## src/rtl/gcd_binary_pkg.sv

```systemverilog
// gcd_binary_pkg: shared FSM encoding and sizing helpers for the binary GCD engine
package gcd_binary_pkg;
   typedef enum logic [1:0] {
      GCD_IDLE   = 2'd0,
      GCD_SHIFT  = 2'd1,
      GCD_REDUCE = 2'd2,
      GCD_DONE   = 2'd3
   } gcd_state_t;
   function automatic int max_steps(input int width);
      return 3 * width + 3;
   endfunction
endpackage

```

## src/rtl/gcd_binary_if.sv

```systemverilog
// gcd_binary_if: operand/result handshake bundle for gcd_binary
interface gcd_binary_if
   import gcd_binary_pkg::*;
#(
   parameter int WIDTH  = 8,
   parameter int STEP_W = $clog2(max_steps(WIDTH))
);
   logic              in_valid;
   logic              in_ready;
   logic              flush;
   logic              out_valid;
   logic              out_ready;
   logic [WIDTH-1:0]  in0;
   logic [WIDTH-1:0]  in1;
   logic [WIDTH-1:0]  out0;
   logic [STEP_W-1:0] out_steps;
   modport master (
      output in_valid, in0, in1, flush, out_ready,
      input  in_ready, out_valid, out0, out_steps
   );
   modport slave (
      input  in_valid, in0, in1, flush, out_ready,
      output in_ready, out_valid, out0, out_steps
   );
endinterface

```

## src/rtl/gcd_binary_step.sv

```systemverilog
// gcd_binary_step: one REDUCE iteration of Stein's algorithm (halve an even side, else halve the difference)
module gcd_binary_step #(
   parameter int WIDTH = 8
) (
   input  logic [WIDTH-1:0] a,
   input  logic [WIDTH-1:0] b,
   output logic [WIDTH-1:0] a_nx,
   output logic [WIDTH-1:0] b_nx,
   output logic             eq
);
   logic a_gt;
   assign eq   = a == b;
   assign a_gt = a > b;
   // larger-minus-smaller keeps the subtraction borrow-free
   assign a_nx = !a[0] ? a >> 1 : !b[0] ? a : a_gt ? (a - b) >> 1 : a;
   assign b_nx = !a[0] ? b : !b[0] ? b >> 1 : a_gt ? b : (b - a) >> 1;
endmodule

```

## src/rtl/gcd_binary.sv

```systemverilog
// gcd_binary: iterative binary GCD with valid/ready handshake, step count and synchronous flush
module gcd_binary
   import gcd_binary_pkg::*;
#(
   parameter int WIDTH  = 8,
   parameter int STEP_W = $clog2(max_steps(WIDTH))
) (
   input logic         clk,
   input logic         nrst,
   gcd_binary_if.slave io
);
   localparam int K_W = $clog2(WIDTH + 1);
   gcd_state_t        state, state_nx;
   logic [WIDTH-1:0]  a, b, a_nx, b_nx, out0;
   logic [K_W-1:0]    k;
   logic [STEP_W-1:0] steps, out_steps;
   logic              eq, accept, both_even, zero_in;
   gcd_binary_step #(.WIDTH(WIDTH)) u_step (
      .a    (a),
      .b    (b),
      .a_nx (a_nx),
      .b_nx (b_nx),
      .eq   (eq)
   );
   assign accept       = state == GCD_IDLE && io.in_valid && !io.flush;
   assign zero_in      = io.in0 == '0 || io.in1 == '0;
   assign both_even    = !a[0] && !b[0];
   assign io.in_ready  = state == GCD_IDLE;
   assign io.out_valid = state == GCD_DONE;
   assign io.out0      = out0;
   assign io.out_steps = out_steps;
   always_ff @(posedge clk or negedge nrst)
      if (!nrst) state <= GCD_IDLE;
      else       state <= state_nx;
   always_comb begin
      state_nx = state;
      if (io.flush) state_nx = GCD_IDLE;
      else
         case (state)
            GCD_IDLE:   if (io.in_valid) state_nx = zero_in ? GCD_DONE : GCD_SHIFT;
            GCD_SHIFT:  if (!both_even) state_nx = GCD_REDUCE;
            GCD_REDUCE: if (eq) state_nx = GCD_DONE;
            GCD_DONE:   if (io.out_ready) state_nx = GCD_IDLE;
            default:    state_nx = GCD_IDLE;
         endcase
   end
   // a zero operand short-circuits: the other operand is the result, no steps spent
   always_ff @(posedge clk or negedge nrst) begin
      if (!nrst) begin
         a         <= '0;
         b         <= '0;
         k         <= '0;
         steps     <= '0;
         out0      <= '0;
         out_steps <= '0;
      end else if (accept) begin
         a     <= io.in0;
         b     <= io.in1;
         k     <= '0;
         steps <= '0;
         if (zero_in) begin
            out0      <= io.in0 | io.in1;
            out_steps <= '0;
         end
      end else if (!io.flush && state == GCD_SHIFT) begin
         steps <= steps + 1'b1;
         if (both_even) begin
            a <= a >> 1;
            b <= b >> 1;
            k <= k + 1'b1;
         end
      end else if (!io.flush && state == GCD_REDUCE) begin
         steps <= steps + 1'b1;
         if (eq) begin
            out0      <= a << k;
            out_steps <= steps + 1'b1;
         end else begin
            a <= a_nx;
            b <= b_nx;
         end
      end
   end
endmodule

```

## src/flat_wrapper.sv

```systemverilog
// flat-port wrapper written by rule: the top's interface ports become plain ports
module gcd_binary_flat import gcd_binary_pkg::*;
#(
   parameter int WIDTH  = 8,
   parameter int STEP_W = $clog2(max_steps(WIDTH))
)
  (clk, nrst, io_in_valid, io_in0, io_in1, io_flush, io_out_ready, io_in_ready, io_out_valid, io_out0, io_out_steps);
  gcd_binary_if #(.WIDTH(WIDTH), .STEP_W(STEP_W)) io_i ();
  input logic clk;
  input logic nrst;
  input wire logic [$bits(io_i.in_valid)-1:0] io_in_valid;
  input wire logic [$bits(io_i.in0)-1:0] io_in0;
  input wire logic [$bits(io_i.in1)-1:0] io_in1;
  input wire logic [$bits(io_i.flush)-1:0] io_flush;
  input wire logic [$bits(io_i.out_ready)-1:0] io_out_ready;
  output wire logic [$bits(io_i.in_ready)-1:0] io_in_ready;
  output wire logic [$bits(io_i.out_valid)-1:0] io_out_valid;
  output wire logic [$bits(io_i.out0)-1:0] io_out0;
  output wire logic [$bits(io_i.out_steps)-1:0] io_out_steps;
  assign io_i.in_valid = io_in_valid;
  assign io_i.in0 = io_in0;
  assign io_i.in1 = io_in1;
  assign io_i.flush = io_flush;
  assign io_i.out_ready = io_out_ready;
  assign io_in_ready = io_i.in_ready;
  assign io_out_valid = io_i.out_valid;
  assign io_out0 = io_i.out0;
  assign io_out_steps = io_i.out_steps;
  gcd_binary #(.WIDTH(WIDTH), .STEP_W(STEP_W)) u_core (.clk(clk), .nrst(nrst), .io(io_i));
endmodule
```

## config.mk

```make
export PLATFORM = asap7
export DESIGN_NAME = gcd_binary_flat
export DESIGN_NICKNAME = d
export VERILOG_FILES = /design/src/rtl/gcd_binary_pkg.sv /design/src/rtl/gcd_binary_if.sv /design/src/rtl/gcd_binary_step.sv /design/src/rtl/gcd_binary.sv /design/src/flat_wrapper.sv
export SDC_FILE = /design/constraint.sdc
export NUM_CORES = 1
export LEC_CHECK = 0
export ABC_AREA = 1
export BUFFER_PORTS_ARGS = -buffer_cell BUFx2_ASAP7_75t_R
export CORE_MARGIN = 1
export CORE_UTILIZATION = 30
export CORNER = BC
export CTS_CLUSTER_DIAMETER = 30
export DETAILED_ROUTE_END_ITERATION = 10
export PLACE_DENSITY = 0.47
export SLEW_MARGIN = 20
export SYNTH_ARGS = -nofsm -noshare
export SYNTH_HDL_FRONTEND = slang
export SYNTH_SLANG_ARGS = --single-unit
```

## constraint.sdc

```tcl
# times in ps, capacitances in fF
create_clock -name clk -period 340 [get_ports clk]
set_clock_uncertainty 15 [all_clocks]
set_input_delay 34 -clock clk [delete_from_list [all_inputs] [get_ports clk]]
set_output_delay 34 -clock clk [all_outputs]
set_load 1 [all_outputs]
```

==> flow_metrics.py, run 1 <==
metrics = {
    "status": {
        "run_status": "finished, final reports clean",
    },
    "clock_network": {
        "cts-resized-gates": 0,
        "cts_inserted_buffers": 5,
        "hold_buffers": 0,
        "clock_tree.root_cell": "BUFx4_ASAP7_75t_R",
        "postCtsSetupBuffers": 0,
        "cts_max_path_buffers": 2,
        "clock_latency_late_sink_ps": 45,
        "cts.clk_slew.worst_paths_ps": 21,
        "cts_num_sinks": 40,
        "h_tree_lvls": 2,
        "tritoncts": "done",
    },
    "logic_synthesis": {
        "yosys_register_bits": 40,
        "yosysSeqAreaShare": 0.260,
        "synth.largest_area_cell": "DFFASRHQNx1_ASAP7_75t_R",
        "synth_area_um2": 58.2,
        "synth_flop_cell": "DFFASRHQNx1_ASAP7_75t_R",
        "synth.most_common_cell": "NOR2x1_ASAP7_75t_R",
        "synth_warnings": 1,
        "synthCells": 484,
        "synth.distinct_cells": 36,
        "syn_avg_cell_area_um2": 0.120,
        "synth_common_cells": "NOR2x1_ASAP7_75t_R, INVx1_ASAP7_75t_R, AOI21x1_ASAP7_75t_R, NAND2x1_ASAP7_75t_R, OAI21x1_ASAP7_75t_R",
        "synthDominantCellAreaShare": 0.260,
        "top_cells_by_area_synth": "DFFASRHQNx1_ASAP7_75t_R, AOI21x1_ASAP7_75t_R, NOR2x1_ASAP7_75t_R, OAI21x1_ASAP7_75t_R, NAND2x1_ASAP7_75t_R",
        "postSynth.asyncResetShare": 1.00,
    },
    "layout": {
        "layout-area-overhead-vs-synth_pct": 12.0,
        "nets": 575,
        "drive_gt1_frac": 0.247,
        "insertedDiodeCount": 0,
        "layoutNonFillerInstCount": 657,
    },
    "power_and_ir_drop": {
        "pwr-share-comb": 0.769,
        "power_switching_mw": 1.22,
        "internal_power_mw": 0.994,
        "irDropWorstVdd_mv": 5.91,
        "sequentialPowerShare": 0.174,
        "powerDensity_nw_per_um2": 34000,
        "p_clk_frac": 0.057,
        "switching_share": 0.551,
        "cellLeakagePower_nw": 35.8,
    },
    "critical_path": {
        "worstPathMaxFanout": 7,
        "setup.reg_to_reg.worst_slack_ps": 36,
        "ff2ff_path_depth": 10,
        "end_kind": "flip-flop",
        "critPathRequiredTime_ps": 355,
        "critPathLaunch": "u_core.a[4]$_DFFE_PN0P_",
        "worstPathArrival_ps": 319,
        "worst_setup_path_start_kind": "flip-flop",
        "r2r-start": "u_core.a[4]$_DFFE_PN0P_",
        "timing.critical_path.to": "u_core.a[2]$_DFFE_PN0P_",
        "critical_path.reg2reg.endpoint": "u_core.a[2]$_DFFE_PN0P_",
        "setup.worst_path.class": "flip-flop to flip-flop",
    },
    "route": {
        "wire_per_inst_um": 2.22,
        "detail_route.drc_violations": 0,
        "routed_wl_mm": 1.46,
        "postRouteAntennaNets": 0,
        "via_count": 4361,
        "drt-initial-drc-count": 69,
        "post_drt_via_cell_ratio": 6.64,
        "drtPass1Iterations": 3,
    },
    "sta": {
        "fin_tns_setup_ps": 0,
        "grt_setup_unrepaired": "no",
        "slew_headroom": 0.563,
        "hold_violations": 0,
        "slew_viol_final": 0,
        "finalWorstPathRequiredPeriod_ps": 304,
        "timing.final.crit_share": 0.893,
        "maxClockFrequency_mhz": 3290,
        "finalSetupViolations": 0,
        "max_slew.worst_pin.slew_ps": 140,
    },
    "floorplanning": {
        "start_util": 0.305,
        "floorplan.rows": 51,
        "floorplan.io_pins": 36,
        "chipWidth_um": 15.9,
        "die_area_um2": 254,
        "core_region_area_um2": 191,
        "die_y_um": 15.9,
    },
    "placed_design": {
        "gp_congestion": 0.583,
        "dp_cells": 648,
        "port_buffers": 35,
        "detailedPlacementHpwl_mm": 1.18,
    },
    "grt": {
        "largest_net_degree_at_the_start_of_global_routing": 41,
        "grt_use_total": 0.0720,
        "grt_pass1_vias": 4032,
        "gr-total-overflow": 0,
        "wire_length_of_the_first_global_routing_pass_mm": 2.22,
    },
    "hold_path": {
        "hold_class": "input pin to flip-flop",
    },
    "flow_run": {
        "max_cap_violations": 0,
    },
}
sequential cells by signal, indices dropped and copies added, names as in the netlist:
signal,cells
u_core.io.out_steps,5
u_core.a,8
u_core.b,8
u_core.state,2
u_core.io.out0,8
u_core.steps,5
u_core.k,4
per-stage QoR:
step / utilization / setup slack (ps) / hold WS [ps] / power (mW) / area [um2]
global route: 0.341 / 27.4 / 0.823 / 2.30 / 65.2
floorplan: - / 83.2 / 2.10 / 1.90 / 59.9
global placement: 0.336 / 39.5 / 23.2 / 2.10 / 64.3
CTS: 0.341 / 38.1 / 0.372 / 2.22 / 65.2
detailed placement: 0.336 / 41.8 / 23.1 / 2.09 / 64.3
finish: 0.341 / 36.2 / 1.66 / 2.22 / 65.2
layout by cell type, fill, tap and decap left out, types with 5 or more instances in the layout:
master                   synthesis  layout
NOR2x2_ASAP7_75t_R               5       5
XNOR2x2_ASAP7_75t_R              6       6
AOI21x1_ASAP7_75t_R             53      53
AND3x1_ASAP7_75t_R              13      13
OA21x2_ASAP7_75t_R              17      17
OR4x1_ASAP7_75t_R                5       5
OAI21x1_ASAP7_75t_R             46      46
INVx1_ASAP7_75t_R               57      57
NOR2x1_ASAP7_75t_R              64      64
TIEHIx1_ASAP7_75t_R              1      40
DFFASRHQNx1_ASAP7_75t_R         40      40
AND2x2_ASAP7_75t_R              27      27
NAND2x1_ASAP7_75t_R             53      53
BUFx4_ASAP7_75t_R                0       5
XOR2x2_ASAP7_75t_R              17      17
AO21x1_ASAP7_75t_R              35      35
NAND2x2_ASAP7_75t_R              8       8
BUFx2_ASAP7_75t_R                8      36
worst min path at each step:
stage | startpoint | to | slack (ps) | cells past startpoint
after floorplan | nrst | u_core.a[0]$_DFFE_PN0P_ | 2 | 0
after global placement | u_core.io.out0[1]$_DFFE_PN0P_ | u_core.io.out0[1]$_DFFE_PN0P_ | 23 | 1
after detailed placement | u_core.io.out0[1]$_DFFE_PN0P_ | u_core.io.out0[1]$_DFFE_PN0P_ | 23 | 1
after CTS | nrst | u_core.io.out0[5]$_DFFE_PN0P_ | 0.4 | 1
after global routing | io_in0[7] | u_core.a[7]$_DFFE_PN0P_ | 0.8 | 4
final | io_in0[6] | u_core.io.out0[6]$_DFFE_PN0P_ | 2 | 4
final cells by class:
type / count / area [um2]
Tie cell: 40 / 1.75
Timing Repair Buffer: 38 / 2.80
Clock inverter: 2 / 0.160
Fill cell: 996 / 126
Multi-Input combinational cell: 366 / 38.8
Clock buffer: 6 / 0.744
Inverter: 63 / 2.89
Sequential cell: 40 / 15.2
Tap cell: 102 / 2.97
power by group through the flow:
stage               registers [mW]  clock network (mW)  logic, mW
floorplan                    0.342                   0       1.56
global placement             0.391                   0       1.71
detailed placement           0.391                   0       1.70
CTS                          0.386               0.129       1.71
global route                 0.391               0.134       1.78
finish                       0.385               0.126       1.71
kinds of logic (layout without fill, tap and decap cells):
logic type      Yosys count  in the layout  synth area share
xor+xnor                 24             24            0.0663
simple gates            182            182             0.297
buf+inv                  77            109            0.0731
other cells               1             40          0.000751
compound gates          160            160             0.303
flops                    40             40             0.260
critical path, cell delays in order (launching register included):
cell	delay, ps
DFFASRHQNx1_ASAP7_75t_R	60
INVx1_ASAP7_75t_R	28
NAND2x1_ASAP7_75t_R	26
AOI21x1_ASAP7_75t_R	16
AOI21x1_ASAP7_75t_R	15
OAI21x1_ASAP7_75t_R	16
NAND2x1_ASAP7_75t_R	18
OAI21x1_ASAP7_75t_R	31
NAND2x2_ASAP7_75t_R	30
NOR2x1_ASAP7_75t_R	19
AOI21x1_ASAP7_75t_R	11
layer usage:
metal,global-route usage,wire (um)
M3,0.146,724
M6,0,0
M5,0.0136,41
M2,0.173,608
M7,0,0
M4,0.0158,84
(Power assumes the default switching activity.)
==> run 2: changes to the inputs <==
--- a/config.mk
+++ b/config.mk
@@ -13,6 +13,7 @@
 export CTS_CLUSTER_DIAMETER = 30
 export DETAILED_ROUTE_END_ITERATION = 10
 export PLACE_DENSITY = 0.47
+export SETUP_SLACK_MARGIN = 50.0
 export SLEW_MARGIN = 20
 export SYNTH_ARGS = -nofsm -noshare
 export SYNTH_HDL_FRONTEND = slang
==> run 2 against run 1 <==
Count of clock-buffer cells in the layout is the same. Largest cell class unchanged. Total power grew 3.8%. Clock power is essentially flat. Global-route usage is essentially flat. Design area grew 3.0%. Register-to-register slack gained 22 ps.
==> flow_metrics.py, run 2 (same netlist as run 1, synthesis figures left out) <==
metrics = {
    "status": {
        "run_status": "finished, final reports clean",
    },
    "route": {
        "drt-initial-drc-count": 65,
        "postRouteAntennaNets": 0,
        "routed-wl-m3_um": 744,
        "routed_wl_mm": 1.48,
        "wire_per_inst_um": 2.18,
        "drtPass1Iterations": 3,
        "wl_m4_um": 87,
        "post_drt_via_cell_ratio": 6.57,
        "m2Wirelength_um": 608,
        "via_count": 4462,
        "detail_route.drc_violations": 0,
    },
    "layout": {
        "drive_gt1_frac": 0.276,
        "final_cell_mix": "NOR2x1_ASAP7_75t_R, INVx1_ASAP7_75t_R, NAND2x1_ASAP7_75t_R, AOI21x1_ASAP7_75t_R, OAI21x1_ASAP7_75t_R",
        "seqCellArea_um2": 15.2,
        "multiInputGateArea_um2": 38.8,
        "reg.largest.list": "u_core.a x8, u_core.b x8, u_core.io.out0 x8",
        "nets": 597,
        "final_cell_area_um2": 67.2,
        "layoutNonFillerInstCount": 679,
        "insertedDiodeCount": 0,
        "final_common_cell": "NOR2x1_ASAP7_75t_R",
        "layout-area-overhead-vs-synth_pct": 15.4,
        "n_fill_cell": 1007,
    },
    "hold_path": {
        "whs_path_depth": 4,
        "whs_endpoint": "u_core.io.out0[2]$_DFFE_PN0P_",
        "min_delay_src": "io_in1[2]",
        "hold_class": "input pin to flip-flop",
    },
    "sta": {
        "fin_tns_setup_ps": 0,
        "grt_setup_unrepaired": "no",
        "slew_headroom": 0.557,
        "finalSetupViolations": 0,
        "timing.final.crit_share": 0.829,
        "maxClockFrequency_mhz": 3550,
        "finalWorstPathRequiredPeriod_ps": 282,
        "max_slew.worst_pin.slew_ps": 142,
        "hold_violations": 0,
        "slew_viol_final": 0,
        "worst_hold_slack_ps": 1.61,
    },
    "floorplanning": {
        "floorplan.rows": 51,
        "chipWidth_um": 15.9,
        "start_util": 0.305,
        "core_region_area_um2": 191,
        "floorplan.io_pins": 36,
        "die_y_um": 15.9,
        "die_area_um2": 254,
    },
    "grt": {
        "wire_length_of_the_first_global_routing_pass_mm": 2.23,
        "grt_use_total": 0.0722,
        "gr-total-overflow": 0,
        "largest_net_degree_at_the_start_of_global_routing": 41,
        "grt_pass1_vias": 4085,
        "globalRoutem3Util": 0.148,
        "global_route.usage.m2": 0.173,
        "gr-usage-m4": 0.0158,
        "grt_busiest_layer": "M2",
    },
    "clock_network": {
        "tritoncts": "done",
        "cts-resized-gates": 0,
        "cts_inserted_buffers": 5,
        "h_tree_lvls": 2,
        "clock_tree.root_cell": "BUFx4_ASAP7_75t_R",
        "cts_num_sinks": 40,
        "clock_latency_late_sink_ps": 45,
        "cts_max_path_buffers": 2,
        "cts.clk_slew.worst_paths_ps": 21,
    },
    "flow_run": {
        "max_cap_violations": 0,
    },
    "placed_design": {
        "dp_cells": 648,
        "detailed_place.area_um2": 64.3,
        "port_buffers": 35,
        "gp_congestion": 0.583,
        "detailedPlacementHpwl_mm": 1.18,
    },
    "power_and_ir_drop": {
        "switching_share": 0.539,
        "powerDensity_nw_per_um2": 34200,
        "pwr-share-comb": 0.787,
        "irDropWorstVdd_mv": 6.32,
        "cellLeakagePower_nw": 37.4,
        "p_clk_frac": 0.055,
        "sequentialPowerShare": 0.158,
        "internal_power_mw": 1.06,
        "power_switching_mw": 1.24,
    },
    "critical_path": {
        "setup.worst_path.class": "flip-flop to flip-flop",
        "r2r-start": "u_core.b[1]$_DFFE_PN0P_",
        "critical_path.reg2reg.endpoint": "u_core.b[5]$_DFFE_PN0P_",
        "setup.reg_to_reg.worst_slack_ps": 58,
        "ff2ff_path_depth": 10,
        "worstPathMaxFanout": 7,
        "critPathRequiredTime_ps": 356,
        "end_kind": "flip-flop",
        "worst_setup_path_start_kind": "flip-flop",
        "worstPathArrival_ps": 298,
    },
}
## run 2: cell types whose count changed in the layout (fill, tap and decap cells not counted), sizes merged
cell	delta
BUF	+22
## run 2: worst max path at each step
stage / from / endpoint / slack (ps)
floorplan: u_core.a[4]$_DFFE_PN0P_ / u_core.a[1]$_DFFE_PN0P_ / 83
global placement: u_core.a[6]$_DFFE_PN0P_ / u_core.a[2]$_DFFE_PN0P_ / 39
detailed placement: u_core.a[6]$_DFFE_PN0P_ / u_core.a[2]$_DFFE_PN0P_ / 42
CTS: u_core.a[3]$_DFFE_PN0P_ / u_core.a[2]$_DFFE_PN0P_ / 47
global route: u_core.state[0]$_DFFE_PN0P_ / u_core.b[4]$_DFFE_PN0P_ / 51
finish: u_core.b[1]$_DFFE_PN0P_ / u_core.b[5]$_DFFE_PN0P_ / 58
## run 2: per-stage QoR
step                setup WS (ps)  power, mW   util
CTS                          47.2       2.26  0.346
finish                       58.0       2.30  0.352
global route                 50.8       2.39  0.352
floorplan                    83.2       1.90      -
global placement             39.5       2.10  0.336
detailed placement           41.8       2.09  0.336
## run 2: power groups by stage
stage / sequential [mW] / clock (mW) / combinational (mW)
final: 0.363 / 0.127 / 1.81
after global routing: 0.369 / 0.134 / 1.89
after CTS: 0.370 / 0.129 / 1.76
after detailed placement: 0.391 / 0 / 1.70
after global placement: 0.391 / 0 / 1.71
after floorplan: 0.342 / 0 / 1.56
## run 2: worst max-delay path: stages, from the launching register on
cell and delay, ps:
DFFASRHQNx1_ASAP7_75t_R 62, INVx1_ASAP7_75t_R 27, NAND2x1_ASAP7_75t_R 21, AOI21x1_ASAP7_75t_R 15
OAI21x1_ASAP7_75t_R 20, AOI21x1_ASAP7_75t_R 13, NOR2x2_ASAP7_75t_R 19, NAND2x2_ASAP7_75t_R 21
NAND2x2_ASAP7_75t_R 26, NOR2x1_ASAP7_75t_R 14, AOI21x1_ASAP7_75t_R 9
## run 2: repair_timing
item	in CTS	in global routing
hold buffers	0	1
setup buffers	10	12
endpoints found under the setup margin	5	11
pin swaps	0	4
endpoints found under the hold margin	0	3
## run 2: area by class of cell
type / count / area share
multi-input cells: 366 / 0.577
flip-flops and latches: 40 / 0.226
repair buffers: 60 / 0.0711
well taps: 102 / 0.0442
inverters: 63 / 0.0429
tie cells: 40 / 0.0260
clock buffers: 6 / 0.0111
clock inverters: 2 / 0.00239
## run 2: per-layer routing
metal  part of all wire  vias up
M3                 0.50      183
M4                0.059       40
M5                0.027        0
M2                 0.41     2524
M1                    -     1715
M7                    0        -
M6                    0        0
==> run 3: changes to the inputs <==
--- a/config.mk
+++ b/config.mk
@@ -5,14 +5,14 @@
 export SDC_FILE = /design/constraint.sdc
 export NUM_CORES = 1
 export LEC_CHECK = 0
-export ABC_AREA = 1
+export ABC_AREA = 0
 export BUFFER_PORTS_ARGS = -buffer_cell BUFx2_ASAP7_75t_R
 export CORE_MARGIN = 1
 export CORE_UTILIZATION = 30
 export CORNER = BC
 export CTS_CLUSTER_DIAMETER = 30
 export DETAILED_ROUTE_END_ITERATION = 10
-export PLACE_DENSITY = 0.47
+export PLACE_DENSITY = 0.49
 export SETUP_SLACK_MARGIN = 50.0
 export SLEW_MARGIN = 20
 export SYNTH_ARGS = -nofsm -noshare
==> constraint.sdc (replaced) <==
# times in ps, capacitances in fF
create_clock -name clk -period 250 [get_ports clk]
set_clock_uncertainty 15 [all_clocks]
set_input_delay 25 -clock clk [delete_from_list [all_inputs] [get_ports clk]]
set_output_delay 25 -clock clk [all_outputs]
set_load 1 [all_outputs]
==> run 3 against run 2 <==
The run now ends with setup timing unresolved. Utilization grew 6.0 points. Clock power grew 23%. Synthesized cell count shrank 18%. Via count grew 0.38%. Count of clock-buffer cells in the layout shrank 1. Global-route usage grew 0.38 points. Critical path type unchanged. Largest cell class unchanged. Highest routed layer unchanged.
==> flow_metrics.py, run 3 <==
metrics = {
    "status": {
        "run_status": "finished with violations",
        "failed_checks": "setup timing",
    },
    "logic_synthesis": {
        "post_synth_fa_ha_maj_area_fraction": 0.00759,
        "yosysSeqAreaShare": 0.292,
        "syn_avg_cell_area_um2": 0.130,
        "synth.largest_area_cell": "DFFASRHQNx1_ASAP7_75t_R",
        "synth_flop_cell": "DFFASRHQNx1_ASAP7_75t_R",
        "yosys.area_share.simple": 0.220,
        "synth_compound_gate_area_share": 0.320,
        "synth_warnings": 1,
        "synth.distinct_cells": 47,
        "synth-xor-area-share": 0.0692,
        "postSynth.asyncResetShare": 1.00,
        "yosys_register_bits": 40,
        "synth_area_um2": 51.9,
        "synth_comb_area_leader": "compound AO/OA/AOI/OAI gates",
        "synthDominantCellAreaShare": 0.292,
        "top_cells_by_area_synth": "DFFASRHQNx1_ASAP7_75t_R, OA21x2_ASAP7_75t_R, NAND2x1_ASAP7_75t_R, AO21x1_ASAP7_75t_R, OA211x2_ASAP7_75t_R",
        "synth.most_common_cell": "DFFASRHQNx1_ASAP7_75t_R",
        "synthCells": 398,
        "synth_common_cells": "DFFASRHQNx1_ASAP7_75t_R, INVx1_ASAP7_75t_R, NAND2x1_ASAP7_75t_R",
    },
    "clock_network": {
        "cts.clk_slew.worst_paths_ps": 21,
        "clock_latency_late_sink_ps": 45,
        "cts_inserted_buffers": 5,
        "cts_max_path_buffers": 2,
        "clock_tree.root_cell": "BUFx4_ASAP7_75t_R",
        "h_tree_lvls": 2,
        "tritoncts": "done",
        "cts_num_sinks": 40,
    },
    "critical_path": {
        "end_kind": "flip-flop",
        "worst_path_max_delay_cell": "DFFASRHQNx1_ASAP7_75t_R",
        "timing.critical_path.max_delay_family": "compound AO/OA/AOI/OAI gates",
        "critPathBufInv": 1,
        "setup.worst_path.class": "flip-flop to flip-flop",
        "crit_chain": "BUFx3 -> XOR2x2 -> OR4x1 -> OR3x2 -> OA211x2 -> OR2x6 -> AO221x1 -> OA211x2 -> AO21x2",
        "critPathRequiredTime_ps": 277,
        "critical_path.most_common_cell": "OA211x2_ASAP7_75t_R",
        "worstPathArrival_ps": 299,
        "worst_setup_path_start_kind": "flip-flop",
        "worstPathMaxFanout": 4,
        "slowest_delay_ps": 46,
    },
    "power_and_ir_drop": {
        "irDropWorstVdd_mv": 7.16,
        "cellLeakagePower_nw": 43.7,
        "total_power_mw": 2.76,
        "internal_power_mw": 1.65,
        "sequentialPowerShare": 0.163,
        "switching_share": 0.402,
        "p_clk_frac": 0.056,
        "powerDensity_nw_per_um2": 39400,
        "power_switching_mw": 1.11,
        "pwr-share-comb": 0.781,
    },
    "sta": {
        "timing.final.crit_share": 1.08,
        "slew_headroom": 0.527,
        "grt_setup_unrepaired": "yes",
        "maxClockFrequency_mhz": 3690,
        "max_slew.worst_pin.slew_ps": 151,
        "finalSetupViolations": 25,
        "finalWorstPathRequiredPeriod_ps": 271,
        "least_setup_slack_across_all_paths_after_layout_ps": -21.2,
        "hold_violations": 0,
        "slew_viol_final": 0,
    },
    "placed_design": {
        "port_buffers": 35,
        "dp_cells": 623,
        "detailedPlacementHpwl_mm": 1.09,
        "gp_congestion": 0.615,
    },
    "floorplanning": {
        "floorplan.rows": 48,
        "core_region_area_um2": 170,
        "floorplan.io_pins": 36,
        "chipWidth_um": 15.1,
        "die_y_um": 15.1,
        "start_util": 0.305,
        "die_area_um2": 229,
    },
    "grt": {
        "gr-total-overflow": 0,
        "wire_length_of_the_first_global_routing_pass_mm": 2.17,
        "grt_pass1_vias": 4185,
        "largest_net_degree_at_the_start_of_global_routing": 41,
        "grt_use_total": 0.0761,
    },
    "route": {
        "drtPass1Iterations": 4,
        "routed_wl_mm": 1.42,
        "post_drt_via_cell_ratio": 6.54,
        "detail_route.drc_violations": 0,
        "drt-initial-drc-count": 114,
        "wire_per_inst_um": 2.07,
        "via_count": 4479,
        "postRouteAntennaNets": 0,
    },
    "layout": {
        "final_common_cell": "BUFx3_ASAP7_75t_R",
        "insertedDiodeCount": 0,
        "reg.largest.list": "u_core.a x8, u_core.b x8, u_core.io.out0 x8",
        "nets": 609,
        "layoutNonFillerInstCount": 685,
        "final_cell_mix": "BUFx3_ASAP7_75t_R, BUFx2_ASAP7_75t_R, DFFASRHQNx1_ASAP7_75t_R, TIEHIx1_ASAP7_75t_R, INVx1_ASAP7_75t_R",
        "drive_gt1_frac": 0.531,
        "layout-area-overhead-vs-synth_pct": 35.1,
    },
    "hold_path": {
        "hold_class": "input pin to async pin",
    },
    "flow_run": {
        "max_cap_violations": 0,
    },
}
run 3: repair_timing:
item                                   CTS  global route
setup endpoints to repair               34            40
hold buffers                            27             0
gates resized for setup                 17            10
gates cloned                             1             0
endpoints found under the hold margin   57             0
setup buffers                           18             8
pin swaps                               27            22
run 3: logic make-up after synthesis:
family,after synthesis
compound gates,138
xor+xnor,22
fa+ha+maj,3
buf+inv,71
flops,40
other cells,1
simple gates,123
run 3: final timing paths:
check	slack (ps)	depth (start not counted)	from	endpoint
max	-21	9	u_core.a[3]$_DFFE_PN0P_	u_core.a[2]$_DFFE_PN0P_
min	0.2	2	nrst	u_core.state[1]$_DFFE_PN0P_
max reg2reg	-21	9	u_core.a[3]$_DFFE_PN0P_	u_core.a[2]$_DFFE_PN0P_
min reg2reg	25	1	u_core.io.out_steps[0]$_DFFE_PN0P_	u_core.io.out_steps[0]$_DFFE_PN0P_
max in group asynchronous	189	2	nrst	u_core.io.out0[4]$_DFFE_PN0P_
min in group clk	4	4	io_flush	u_core.state[0]$_DFFE_PN0P_
run 3: stage by stage:
step	hold WS, ps	util	worst slack, ps	setup TNS [ps]	instance area, um2
floorplan	-6.90	-	-24.3	-204	53.9
global placement	24.2	0.376	-18.9	-261	63.9
detailed placement	25.0	0.376	-22.5	-288	63.9
CTS	2.37	0.406	-20.0	-262	69.0
global route	2.43	0.412	-25.0	-391	70.1
finish	0.165	0.412	-21.2	-275	70.1
run 3: routing by layer:
metal	track usage	vias to the layer above	wire (um)
M1	-	1734	-
M2	0.178	2522	562
M3	0.156	198	717
M4	0.0164	25	105
M5	0.0176	0	29
M6	0	0	0
M7	0	-	0
run 3: power groups by stage:
stage / Clock, mW / Sequential, mW / Combinational [mW]
3_5_place_dp: 0 / 0.462 / 1.99
5_1_grt: 0.165 / 0.456 / 2.24
2_1_floorplan: 0 / 0.437 / 1.54
3_3_place_gp: 0 / 0.461 / 1.99
4_1_cts: 0.159 / 0.452 / 2.11
6_report: 0.156 / 0.449 / 2.16
run 3: layout make-up:
class                      count  area (um2)
clock buffer                   5       0.510
fill                         893         100
sequential                    40        15.2
tap                           96        2.80
inverter                      44        2.14
clock inverter                 3       0.262
tie                           40        1.75
timing repair buffer         170        14.9
multi-input combinational    287        32.5
run 3: worst reg2reg max path, stage by stage (launching register included):
cell and delay (ps):
DFFASRHQNx1_ASAP7_75t_R 46, BUFx3_ASAP7_75t_R 18, XOR2x2_ASAP7_75t_R 20, OR4x1_ASAP7_75t_R 28, OR3x2_ASAP7_75t_R 29, OA211x2_ASAP7_75t_R 30
OR2x6_ASAP7_75t_R 20, AO221x1_ASAP7_75t_R 20, OA211x2_ASAP7_75t_R 25, AO21x2_ASAP7_75t_R 18
